<file path="src/rtl/btn_cond.sv">
// btn_cond: five independent push-button conditioners.
// Each channel synchronises the raw button, debounces it into a clean
// level (BTNQ) and emits a one-cycle pulse (BTNP) on every accepted press.
// With REP_EN high, a held button also produces repeat pulses: the first
// one REP_DELAY cycles after the press, then one every REP_PERIOD cycles.
//
// Repeat phase per channel:
//   state     | meaning
//   ----------+-----------------------------------------------------------
//   PH_DELAY  | waiting REP_DELAY cycles after the press for the first repeat
//   PH_PERIOD | first repeat issued; pulsing every REP_PERIOD cycles
module btn_cond #(
  parameter logic [31:0] DEB_CNT    = 32'd1_000_000,
  parameter logic [31:0] REP_DELAY  = 32'd50_000_000,
  parameter logic [31:0] REP_PERIOD = 32'd10_000_000
) (
  input  logic       CLK,
  input  logic       RST,
  input  logic [4:0] BTN,
  input  logic       REP_EN,
  output logic [4:0] BTNQ,
  output logic [4:0] BTNP
);

  typedef enum logic {
    PH_DELAY  = 1'b0,
    PH_PERIOD = 1'b1
  } phase_e;

  // Terminal counts: each counter runs 0 .. N-1, so N cycles per interval.
  localparam logic [31:0] DEB_TC = DEB_CNT - 32'd1;
  localparam logic [31:0] DLY_TC = REP_DELAY - 32'd1;
  localparam logic [31:0] PER_TC = REP_PERIOD - 32'd1;

  logic [4:0] s1_q;
  logic [4:0] s2_q;

  // Two-flop synchroniser for the asynchronous button inputs.
  always_ff @(posedge CLK or posedge RST) begin
    if (RST) begin
      s1_q <= '0;
      s2_q <= '0;
    end else begin
      s1_q <= BTN;
      s2_q <= s1_q;
    end
  end

  for (genvar i = 0; i < 5; i++) begin : g_ch
    logic [31:0] dc_q, dc_d;
    logic        lvl_q, lvl_d;
    logic [31:0] rc_q, rc_d;
    phase_e      ph_q, ph_d;
    logic        pls_q, pls_d;
    logic        rep_fire;
    logic        rep_run;

    // Debounce: count consecutive cycles where the synchronised input
    // disagrees with the accepted level; any agreement restarts the count.
    always_comb begin
      dc_d  = dc_q;
      lvl_d = lvl_q;
      if (s2_q[i] == lvl_q) begin
        dc_d = '0;
      end else if (dc_q == DEB_TC) begin
        lvl_d = s2_q[i];
        dc_d  = '0;
      end else begin
        dc_d = dc_q + 32'd1;
      end
    end

    // Repeat counting only runs while the level is (and stays) high and
    // repeat is enabled. Checking lvl_d as well keeps the release edge
    // from firing a repeat pulse; checking lvl_q means the press edge
    // always starts from rc=0 in PH_DELAY.
    assign rep_run = lvl_q & lvl_d & REP_EN;

    // Repeat phase next-state and fire decode.
    always_comb begin
      rc_d     = rc_q;
      ph_d     = ph_q;
      rep_fire = 1'b0;
      if (!rep_run) begin
        rc_d = '0;
        ph_d = PH_DELAY;
      end else begin
        case (ph_q)
          PH_DELAY: begin
            if (rc_q == DLY_TC) begin
              rep_fire = 1'b1;
              rc_d     = '0;
              ph_d     = PH_PERIOD;
            end else begin
              rc_d = rc_q + 32'd1;
            end
          end
          PH_PERIOD: begin
            if (rc_q == PER_TC) begin
              rep_fire = 1'b1;
              rc_d     = '0;
            end else begin
              rc_d = rc_q + 32'd1;
            end
          end
          default: begin
            rc_d = '0;
            ph_d = PH_DELAY;
          end
        endcase
      end
    end

    // Output pulse: accepted rising level, or a repeat tick.
    assign pls_d = (lvl_d & ~lvl_q) | rep_fire;

    // Channel state registers.
    always_ff @(posedge CLK or posedge RST) begin
      if (RST) begin
        dc_q  <= '0;
        lvl_q <= 1'b0;
        rc_q  <= '0;
        ph_q  <= PH_DELAY;
        pls_q <= 1'b0;
      end else begin
        dc_q  <= dc_d;
        lvl_q <= lvl_d;
        rc_q  <= rc_d;
        ph_q  <= ph_d;
        pls_q <= pls_d;
      end
    end

    assign BTNQ[i] = lvl_q;
    assign BTNP[i] = pls_q;
  end

endmodule

</file>
<file path="config.mk">
export PLATFORM = ihp-sg13g2
export DESIGN_NAME = btn_cond
export DESIGN_NICKNAME = d
export VERILOG_FILES = /design/src/rtl/btn_cond.sv
export SDC_FILE = /design/constraint.sdc
export NUM_CORES = 1
export LEC_CHECK = 0
export ABC_AREA = 1
export BUFFER_PORTS_ARGS = -buffer_cell sg13g2_buf_2
export CORE_ASPECT_RATIO = 0.9
export CORE_MARGIN = 17
export CORE_UTILIZATION = 50
export CTS_BUF_LIST = sg13g2_buf_4 sg13g2_buf_8 sg13g2_buf_16
export CTS_CLUSTER_SIZE = 7
export DETAILED_ROUTE_END_ITERATION = 10
export PLACE_DENSITY_LB_ADDON = 0.25
export REMOVE_ABC_BUFFERS = 1
export SYNTH_ARGS = -nofsm -noshare
export SYNTH_HDL_FRONTEND = slang
export SYNTH_SLANG_ARGS = --single-unit
</file>
<file path="constraint.sdc">
create_clock -name CLK -period 6.1 [get_ports CLK]
set_input_delay 0.61 -clock CLK [delete_from_list [all_inputs] [get_ports CLK]]
set_output_delay 0.61 -clock CLK [all_outputs]
set_load 0.01 [all_outputs]
</file>
==> flow_summary_export.csv, run 1 <==
group,metric,value,unit
timing,skew,9.42,ps
logic_synthesis,ys_warn_count,1,
timing,maxSlewHeadroom,0.799,
floorplanning,tap_cells,0,
timing,hold_viol,0,
place,gp_congestion,0.439,
timing,rsz0062_at_grt,"no",
timing,post-route-min-period,2590,ps
place,hpwl,31600,µm
pwr,finalPower,0.00527,W
setup_path,crit_path_max_incr_delay,190,ps
logic_synthesis,ys_types,26,
detailed_routing,first_iter_violations,514,
pwr,p_leak,1750,nW
setup_path,cp_data_required_time,6300,ps
layout,final_nets,2023,
clock_network,clk_pin_slew,30,ps
timing,fmax,387,MHz
layout,mostFrequentLayoutCell,"nor2_1",
layout,utilization,0.566,
grt,grt_usage,0.0736,
grt,grt_max_degree,9,
logic_synthesis,synth_area_leader_cell,"dfrbpq_1",
logic_synthesis,synth_top_area_share,0.572,
clock_network,cts_setup_buffers,0,
detailed_routing,viasPerCell,6.18,
grt,grt_pass1_vias,12697,
setup_path,crit_path_top_delay_cell,"dfrbpq_1",
logic_synthesis,synth.area.top_cells,"dfrbpq_1 (57%), nor3_1 (9.2%), nor2_1 (8.9%)",
logic_synthesis,seq_area_frac_synth,0.572,
clock_network,clkLatencyLatePin,340,ps
setup_path,path_max_fanout,4,
layout,area_delta_synth_final,11.1,%
setup_path,cpLargestDelayFamily,"simple AND/OR/NAND/NOR gates",
flow_run,cap_viol_max_count,0,
logic_synthesis,synthCells,1892,
grt,grt_pass1_wl,72500,µm
clock_network,holdBufCountCts,0,
detailed_routing,vias,12492,
detailed_routing,drcViolationCount,0,
setup_path,critPathKind,"register to register",
floorplanning,die_w,290,µm
floorplanning,die_h,265,µm
grt,antenna_found_initial,0,
clock_network,post_cts_resized,0,
floorplanning,start_util,0.509,
timing,holdWs,194,ps
timing,drv_fanout,0,
floorplanning,core,0.0580,mm²
pwr,power_density,161,mW/mm²
setup_path,start_kind,"register",
setup_path,critical_path_buf_inv_count,1,
clock_network,cts_buffers,59,
floorplanning,ios,18,
place,io_buffers,17,
detailed_routing,wl_per_cell,21.2,µm
layout,nFillCells,3038,
setup_path,critPathCaptureType,"register",
worst_hold_path,min_path_type,"register to register",
detailed_routing,drtAntennaViolNets,0,
clock_network,cts.sinks,345,
logic_synthesis,ys_ff_latch,345,
timing,slew_viol_final,0,
timing,timing.final.crit_share,0.424,
layout,antennaDiodeCount,0,
floorplanning,dieArea,0.0768,mm²
logic_synthesis,syn_area_per_cell,15.6,µm²
clock_network,htreeDepth,3,
status,outcome,"complete, no violations",
setup_path,path_cells,"nand2_1 > inv_1 > nand2_1 > nor2b_2 > nand2_1 > nor2b_2 > nand2_2 > nor2b_2 > nand2_2 > nor2_2 > nand3_1 > nor3_2 > nand2_1 > nor2_1 > nand3_1 > nor2b_1 > nand3_1 > nor2_1 > nand2_1 > nor2b_2 > and2_1 > nor2_1 > nor2_1",
setup_path,crit_arrival,2790,ps
detailed_routing,dr.pass1.iters,5,
detailed_routing,finalWirelength,42800,µm
pwr,ir_drop,0.00196,V
setup_path,crit_top_cell,"nand2_1",
clock_network,cts_root_buf,"buf_8",
logic_synthesis,syn_area,0.0295,mm²
timing,worstMarginPinSlew,504,ps
layout,drive_gt1_frac,0.0762,
clock_network,cts_buffer_depth,3,
floorplanning,row_count,60,
timing,setup_viol,0,
clock_network,tritoncts,"built",
grt,grt_overflow,0,
layout,layout.cells.most_common_list,"nor2_1 (363), dfrbpq_1 (345), nor3_1 (301)",
## final timing paths
check                           startpoint          endpoint  slack (ps)  cells after the start
max in group asynchronous              RST   g_ch[1].dc_q[2]        4060                      8
min in group asynchronous              RST  g_ch[3].dc_q[24]         610                      2
hold reg to reg                    s1_q[0]           s2_q[0]         190                      0
hold / removal                     s1_q[0]           s2_q[0]         190                      0
setup / recovery           g_ch[1].rc_q[0]  g_ch[1].rc_q[31]        3510                     23
setup reg to reg           g_ch[1].rc_q[0]  g_ch[1].rc_q[31]        3510                     23
## where the power goes
part	total, W	switching, W	internal [W]
Sequential	0.00308	0.00000391	0.00307
Clock	0.00214	0.000686	0.00145
Combinational	0.0000565	0.0000445	0.0000119
## per-layer routing
layer,GRT usage,vias up,wire [µm]
Metal3,0.121,122,19100
Metal1,-,6722,-
Metal2,0.179,5648,23200
Metal5,0,-,0
Metal4,0.000283,0,469
## final cells by class
| type | count | area (µm²) | share of cell area |
|---|---|---|---|
| clock buffer | 66 | 2800 | 0.0852 |
| sequential | 345 | 16900 | 0.515 |
| timing repair buffer | 95 | 720 | 0.0219 |
| inverter | 277 | 1510 | 0.0459 |
| multi-input combinational | 1237 | 10900 | 0.332 |
## sequential cells by signal, summed over array words and instances, names as in the netlist
register and flops:
g_ch.dc_q 160, g_ch.rc_q 160, g_ch.lvl_q 5, g_ch.ph_q 5
g_ch.pls_q 5, s1_q 5, s2_q 5
## per-stage QoR
| stage | instances | area (µm²) | worst slack, ps | setup TNS (ps) |
|---|---|---|---|---|
| finish | 2020 | 32800 | 3510 | 0 |
| global route | 2020 | 32800 | 3080 | 0 |
| CTS | 2020 | 32800 | 3520 | 0 |
| detailed placement | 1954 | 30000 | 3550 | 0 |
| global placement | 1954 | 30000 | 3660 | 0 |
| floorplan | 1859 | 29300 | -528 | -182250 |
## synth_stat cells
cell type / instances
nand4_1: 60
a21oi_1: 39
nor2_1: 363
xnor2_1: 6
nor4_1: 48
and3_1: 14
o21ai_1: 25
nor3_2: 26
or4_1: 1
and4_1: 1
nand2_1: 181
nand2b_1: 9
nor2b_2: 31
nor4_2: 2
buf_1: 33
or2_1: 1
nand2_2: 4
nor2_2: 8
a21o_1: 2
nor2b_1: 36
nand3b_1: 4
dfrbpq_1: 345
and2_1: 20
nor3_1: 301
nand3_1: 55
inv_1: 277
## cell families after synthesis
group | synth area share
AO/OA/AOI/OAI | 0.0205
buffers and inverters | 0.0591
XOR/XNOR | 0.00295
AND/OR/NAND/NOR | 0.345
flip-flops | 0.572
Power figures use the tool's default switching activity.
==> run 2, diff against run 1 <==
Clock period 6.1 ns to 2.4 ns, I/O delays scaled along.
==> run 2 against run 1 <==
The run now ends with negative setup slack unresolved. Cell area up 5.7%. Sequential cell count unchanged. Maximum frequency rose by 4.2%. Critical path type unchanged. Critical endpoint is now g_ch[4].dc_q[2]. Largest cell class unchanged.
==> flow_summary_export.csv, run 2 (synthesis results as in run 1) <==
group,metric,value,unit
timing,rsz0062_at_grt,"yes",
setup_path,crit_arrival,2660,ps
floorplanning,tap_cells,0,
layout,reg.largest.list,"g_ch.dc_q x160, g_ch.rc_q x160",
place,gp_congestion,0.440,
status,violations,"negative setup slack",
setup_path,critPathKind,"register to register",
layout,final_nets,2226,
place,io_buffers,17,
timing,finalSetupTns,-121,ps
pwr,power_density,387,mW/mm²
grt,grt_max_degree,9,
worst_hold_path,min_from,"s1_q[3]",
floorplanning,die_h,265,µm
worst_hold_path,min_path_type,"register to register",
setup_path,critPathCaptureType,"register",
clock_network,clk_pin_slew,30,ps
detailed_routing,first_iter_violations,754,
place,hpwl,31800,µm
detailed_routing,drtAntennaViolNets,0,
floorplanning,start_util,0.509,
layout,layout.cells.most_common_list,"nor2_1 (355), dfrbpq_1 (338), nor3_1 (288)",
clock_network,cts_root_buf,"buf_8",
detailed_routing,viasPerCell,6.04,
place,dpl_worst_slack,4.01,ps
pwr,p_leak,1650,nW
grt,antenna_found_initial,0,
grt,grt_usage,0.0742,
timing,setup_slack,-83.0,ps
setup_path,path_max_fanout,3,
detailed_routing,vias,13417,
setup_path,r2r_start,"g_ch[4].dc_q[0]",
layout,utilization,0.598,
status,outcome,"finished with violations",
floorplanning,die_w,290,µm
floorplanning,ios,18,
layout,antennaDiodeCount,0,
clock_network,clkLatencyLatePin,340,ps
setup_path,crit_top_cell,"buf_1",
clock_network,cts_buffers,59,
floorplanning,dieArea,0.0768,mm²
detailed_routing,wl_per_cell,21.2,µm
setup_path,crit_path_max_incr_delay,190,ps
setup_path,cp_data_required_time,2580,ps
timing,worstMarginPinSlew,493,ps
grt,grt_pass1_vias,12771,
layout,area_delta_synth_final,17.4,%
setup_path,reg2reg_slack,-80,ps
flow_run,cap_viol_max_count,0,
clock_network,cts.sinks,345,
setup_path,crit_path_top_delay_cell,"dfrbpq_2",
detailed_routing,dr.pass1.iters,6,
pwr,ir_drop,0.0150,V
grt,grt_overflow,0,
timing,hold_viol,0,
floorplanning,row_count,60,
setup_path,start_kind,"register",
timing,skew,10.7,ps
setup_path,cp-startpoint,"g_ch[4].dc_q[0]",
timing,fmax,403,MHz
timing,setup_viol,2,
clock_network,cts_buffer_depth,3,
timing,slew_viol_final,0,
place,dp.cells,1990,
pwr,finalPower,0.0134,W
layout,drive_gt1_frac,0.105,
timing,maxSlewHeadroom,0.803,
timing,timing.final.crit_share,1.03,
floorplanning,core,0.0580,mm²
timing,drv_fanout,0,
clock_network,htreeDepth,3,
clock_network,tritoncts,"built",
timing,post-route-min-period,2480,ps
detailed_routing,drcViolationCount,0,
detailed_routing,finalWirelength,47100,µm
grt,grt_pass1_wl,73200,µm
layout,fin_cells,2223,
layout,mostFrequentLayoutCell,"nor2_1",
-- run 2: path summary, 6_finish.rpt --
kind                                    end  depth (start not counted)
max                         g_ch[4].dc_q[2]                         31
max in group asynchronous  g_ch[3].rc_q[12]                          5
min                                 s2_q[3]                          0
min reg2reg                         s2_q[3]                          0
max reg2reg                 g_ch[4].dc_q[2]                         31
min in group asynchronous  g_ch[3].dc_q[19]                          2
-- run 2: cell type report --
| class | count | area (µm²) |
|---|---|---|
| Clock buffer | 66 | 2800 |
| Fill cell | 2972 | 23300 |
| Inverter | 277 | 1510 |
| Multi-Input combinational cell | 1237 | 11200 |
| Sequential cell | 345 | 16900 |
| Timing Repair Buffer | 298 | 2280 |
-- run 2: metal layers --
layer / global-route usage / vias to the layer above / wire (µm)
Metal1: - / 7132 / -
Metal2: 0.185 / 6036 / 26000
Metal3: 0.119 / 247 / 19700
Metal4: 0.000904 / 2 / 1360
Metal5: 0 / - / 20
-- run 2: timing repair --
action / 4_1_cts / 5_1_grt
endpoints found under the setup margin: 1 / 64
pin swaps: 1 / 65
setup buffers: 2 / 161
hold buffers: 5 / 0
hold endpoints to repair: 5 / 0
gates cloned: 0 / 0
gates resized for setup: 1 / 71
-- run 2: report_power, final --
| part | switching, W | internal (W) |
|---|---|---|
| logic | 0.000124 | 0.0000451 |
| registers | 0.0000111 | 0.00781 |
| clock network | 0.00176 | 0.00369 |
| total | 0.00189 | 0.0115 |
-- run 2: per-stage QoR --
| step | hold WS [ps] | area (µm²) |
|---|---|---|
| after floorplan | 184 | 29300 |
| after global placement | 184 | 30300 |
| after detailed placement | 184 | 30300 |
| after CTS | 191 | 33200 |
| after global routing | 196 | 34700 |
| final | 191 | 34700 |
-- run 2: worst max-delay path, delay by kind of cell (launching register included) --
kind / cells / cell delay [ps]
buffers and inverters: 28 / 1910
and+or+nand+nor: 3 / 220
DFF: 1 / 190
==> run 3, diff against run 2 <==
Settings changed: CELL_PAD_IN_SITES_DETAIL_PLACEMENT set to 2, CELL_PAD_IN_SITES_GLOBAL_PLACEMENT set to 2, CORE_UTILIZATION 50 to 42, SLEW_MARGIN set to 20.
==> run 3 against run 2 <==
The run still ends with negative setup slack unresolved. Clock power increased by 8.6%. Combinational power increased by 11%. Global-route usage increased by 0.72 points. Routed wire length increased by 41%. Via count increased by 8.6%. Critical path depth decreased by 1. Power increased by 3.6%. Sequential cell count unchanged. First-iteration DRC count decreased by 9.3%.
==> flow_summary_export.csv, run 3 (synthesis results as in run 1) <==
group,metric,value,unit
pwr,p_leak,2260,nW
layout,antennaDiodeCount,0,
grt,grt_max_degree,9,
status,outcome,"finished with violations",
layout,fin_cells,2326,
worst_hold_path,min_path_cells,1,
detailed_routing,viasPerCell,6.27,
detailed_routing,wl_per_cell,28.5,µm
setup_path,ff2ff_path_depth,30,
detailed_routing,first_iter_violations,684,
timing,fmax,378,MHz
place,gp_congestion,0.439,
place,io_buffers,17,
setup_path,crit_path_top_delay_cell,"dfrbpq_2",
setup_path,cp-startpoint,"g_ch[3].dc_q[0]",
layout,utilization,0.514,
floorplanning,ios,18,
clock_network,tritoncts,"built",
timing,maxSlewHeadroom,0.794,
setup_path,path_max_fanout,2,
setup_path,crit_path_max_incr_delay,190,ps
floorplanning,row_count,66,
setup_path,start_kind,"register",
detailed_routing,drtAntennaViolNets,0,
timing,slew_viol_final,0,
clock_network,clk_pin_slew,30,ps
pwr,power_density,390,mW/mm²
setup_path,reg2reg_slack,-250,ps
timing,rsz0062_at_grt,"yes",
grt,grt_overflow,0,
setup_path,critPathKind,"register to register",
place,dp.cells,2018,
timing,skew,8.74,ps
place,hpwl,40700,µm
grt,grt_pass1_wl,92000,µm
grt,antenna_found_initial,0,
floorplanning,tap_cells,0,
clock_network,cts_buffers,59,
layout,mostFrequentLayoutCell,"buf_1",
clock_network,cts.sinks,345,
detailed_routing,finalWirelength,66300,µm
status,violations,"negative setup slack",
setup_path,crit_top_cell,"buf_1",
grt,grt_pass1_vias,14682,
clock_network,cts_buffer_depth,3,
setup_path,critPathCaptureType,"register",
floorplanning,die_w,314,µm
pwr,ir_drop,0.00646,V
detailed_routing,drcViolationCount,0,
layout,nFillCells,4310,
worst_hold_path,min_from,"BTN[1]",
flow_run,cap_viol_max_count,0,
setup_path,r2r_start,"g_ch[3].dc_q[0]",
floorplanning,core,0.0696,mm²
timing,timing.final.crit_share,1.10,
detailed_routing,vias,14576,
floorplanning,start_util,0.425,
timing,drv_fanout,0,
timing,hold_viol,0,
timing,setup_viol,14,
clock_network,cts_root_buf,"buf_16",
detailed_routing,dr.pass1.iters,5,
setup_path,r2r_end,"g_ch[3].dc_q[3]",
layout,area_delta_synth_final,21.0,%
worst_hold_path,min_path_type,"input pin to register",
floorplanning,dieArea,0.0896,mm²
setup_path,cp_data_required_time,2550,ps
clock_network,clkLatencyLatePin,290,ps
place,dpl_worst_slack,-162,ps
layout,reg.largest.list,"g_ch.dc_q x160, g_ch.rc_q x160",
grt,grt_usage,0.0815,
worst_hold_path,min_to,"s1_q[1]",
layout,drive_gt1_frac,0.116,
setup_path,crit_arrival,2800,ps
floorplanning,die_h,286,µm
timing,holdWs,44.7,ps
layout,final_nets,2329,
timing,setup_slack,-246,ps
clock_network,htreeDepth,3,
layout,layout.cells.most_common_list,"buf_1 (362), nor2_1 (354), dfrbpq_1 (329)",
timing,worstMarginPinSlew,517,ps
timing,post-route-min-period,2650,ps
==> run 3: cell count changes in the layout (fill, tap and decap cells not counted), moves of 8 or more <==
| cell | previous run | this run |
|---|---|---|
| buf_16 | 57 | 66 |
| nand2_2 | 31 | 43 |
| dfrbpq_2 | 7 | 16 |
| buf_8 | 10 | 2 |
| nand2_1 | 154 | 142 |
| buf_2 | 25 | 33 |
| dfrbpq_1 | 338 | 329 |
| buf_1 | 265 | 362 |
==> run 3: worst max path at each step <==
stage	endpoint	slack (ps)
global placement	g_ch[1].dc_q[31]	120
floorplan	g_ch[0].dc_q[0]	-3860
finish	g_ch[3].dc_q[3]	-250
global route	g_ch[3].dc_q[3]	-440
detailed placement	g_ch[3].rc_q[31]	-160
CTS	g_ch[4].dc_q[31]	-20
==> run 3: critical path, delay by kind of cell (launching register included) <==
family	cells	cell delay (ps)
flip-flops	1	190
buffers and inverters	26	1960
AND/OR/NAND/NOR	4	340
==> run 3: what timing repair did <==
action | in CTS | in global routing
setup buffers | 7 | 233
hold endpoints to repair | 1 | 3
endpoints found under the setup margin | 12 | 68
hold buffers | 1 | 3
pin swaps | 3 | 88
resized for setup | 5 | 101
==> run 3: per-layer routing <==
metal   track usage  wire length (µm)  share of wire
Metal5            0                 0              0
Metal4            0              1310          0.020
Metal3        0.124             25600           0.39
Metal2        0.210             39400           0.59
==> run 3: metrics by stage <==
step	power, W	instance area, µm²	setup TNS [ps]
after floorplan	0.00809	29300	-1331100
after global routing	0.0142	35700	-8270
after global placement	0.00804	30500	0
after detailed placement	0.00804	30500	-456
after CTS	0.0139	33600	-33.3
final	0.0139	35700	-1540
==> run 3: where the power goes <==
part | switching (W) | internal [W]
clock network | 0.00193 | 0.00399
registers | 0.0000117 | 0.00781
logic | 0.000138 | 0.0000490
==> run 3: layout make-up <==
type	count	area [µm²]	area share
inverter	277	1510	0.0423
multi-input combinational	1237	11300	0.315
sequential	345	16900	0.474
clock buffer	66	2990	0.0838
timing repair buffer	401	3040	0.0850
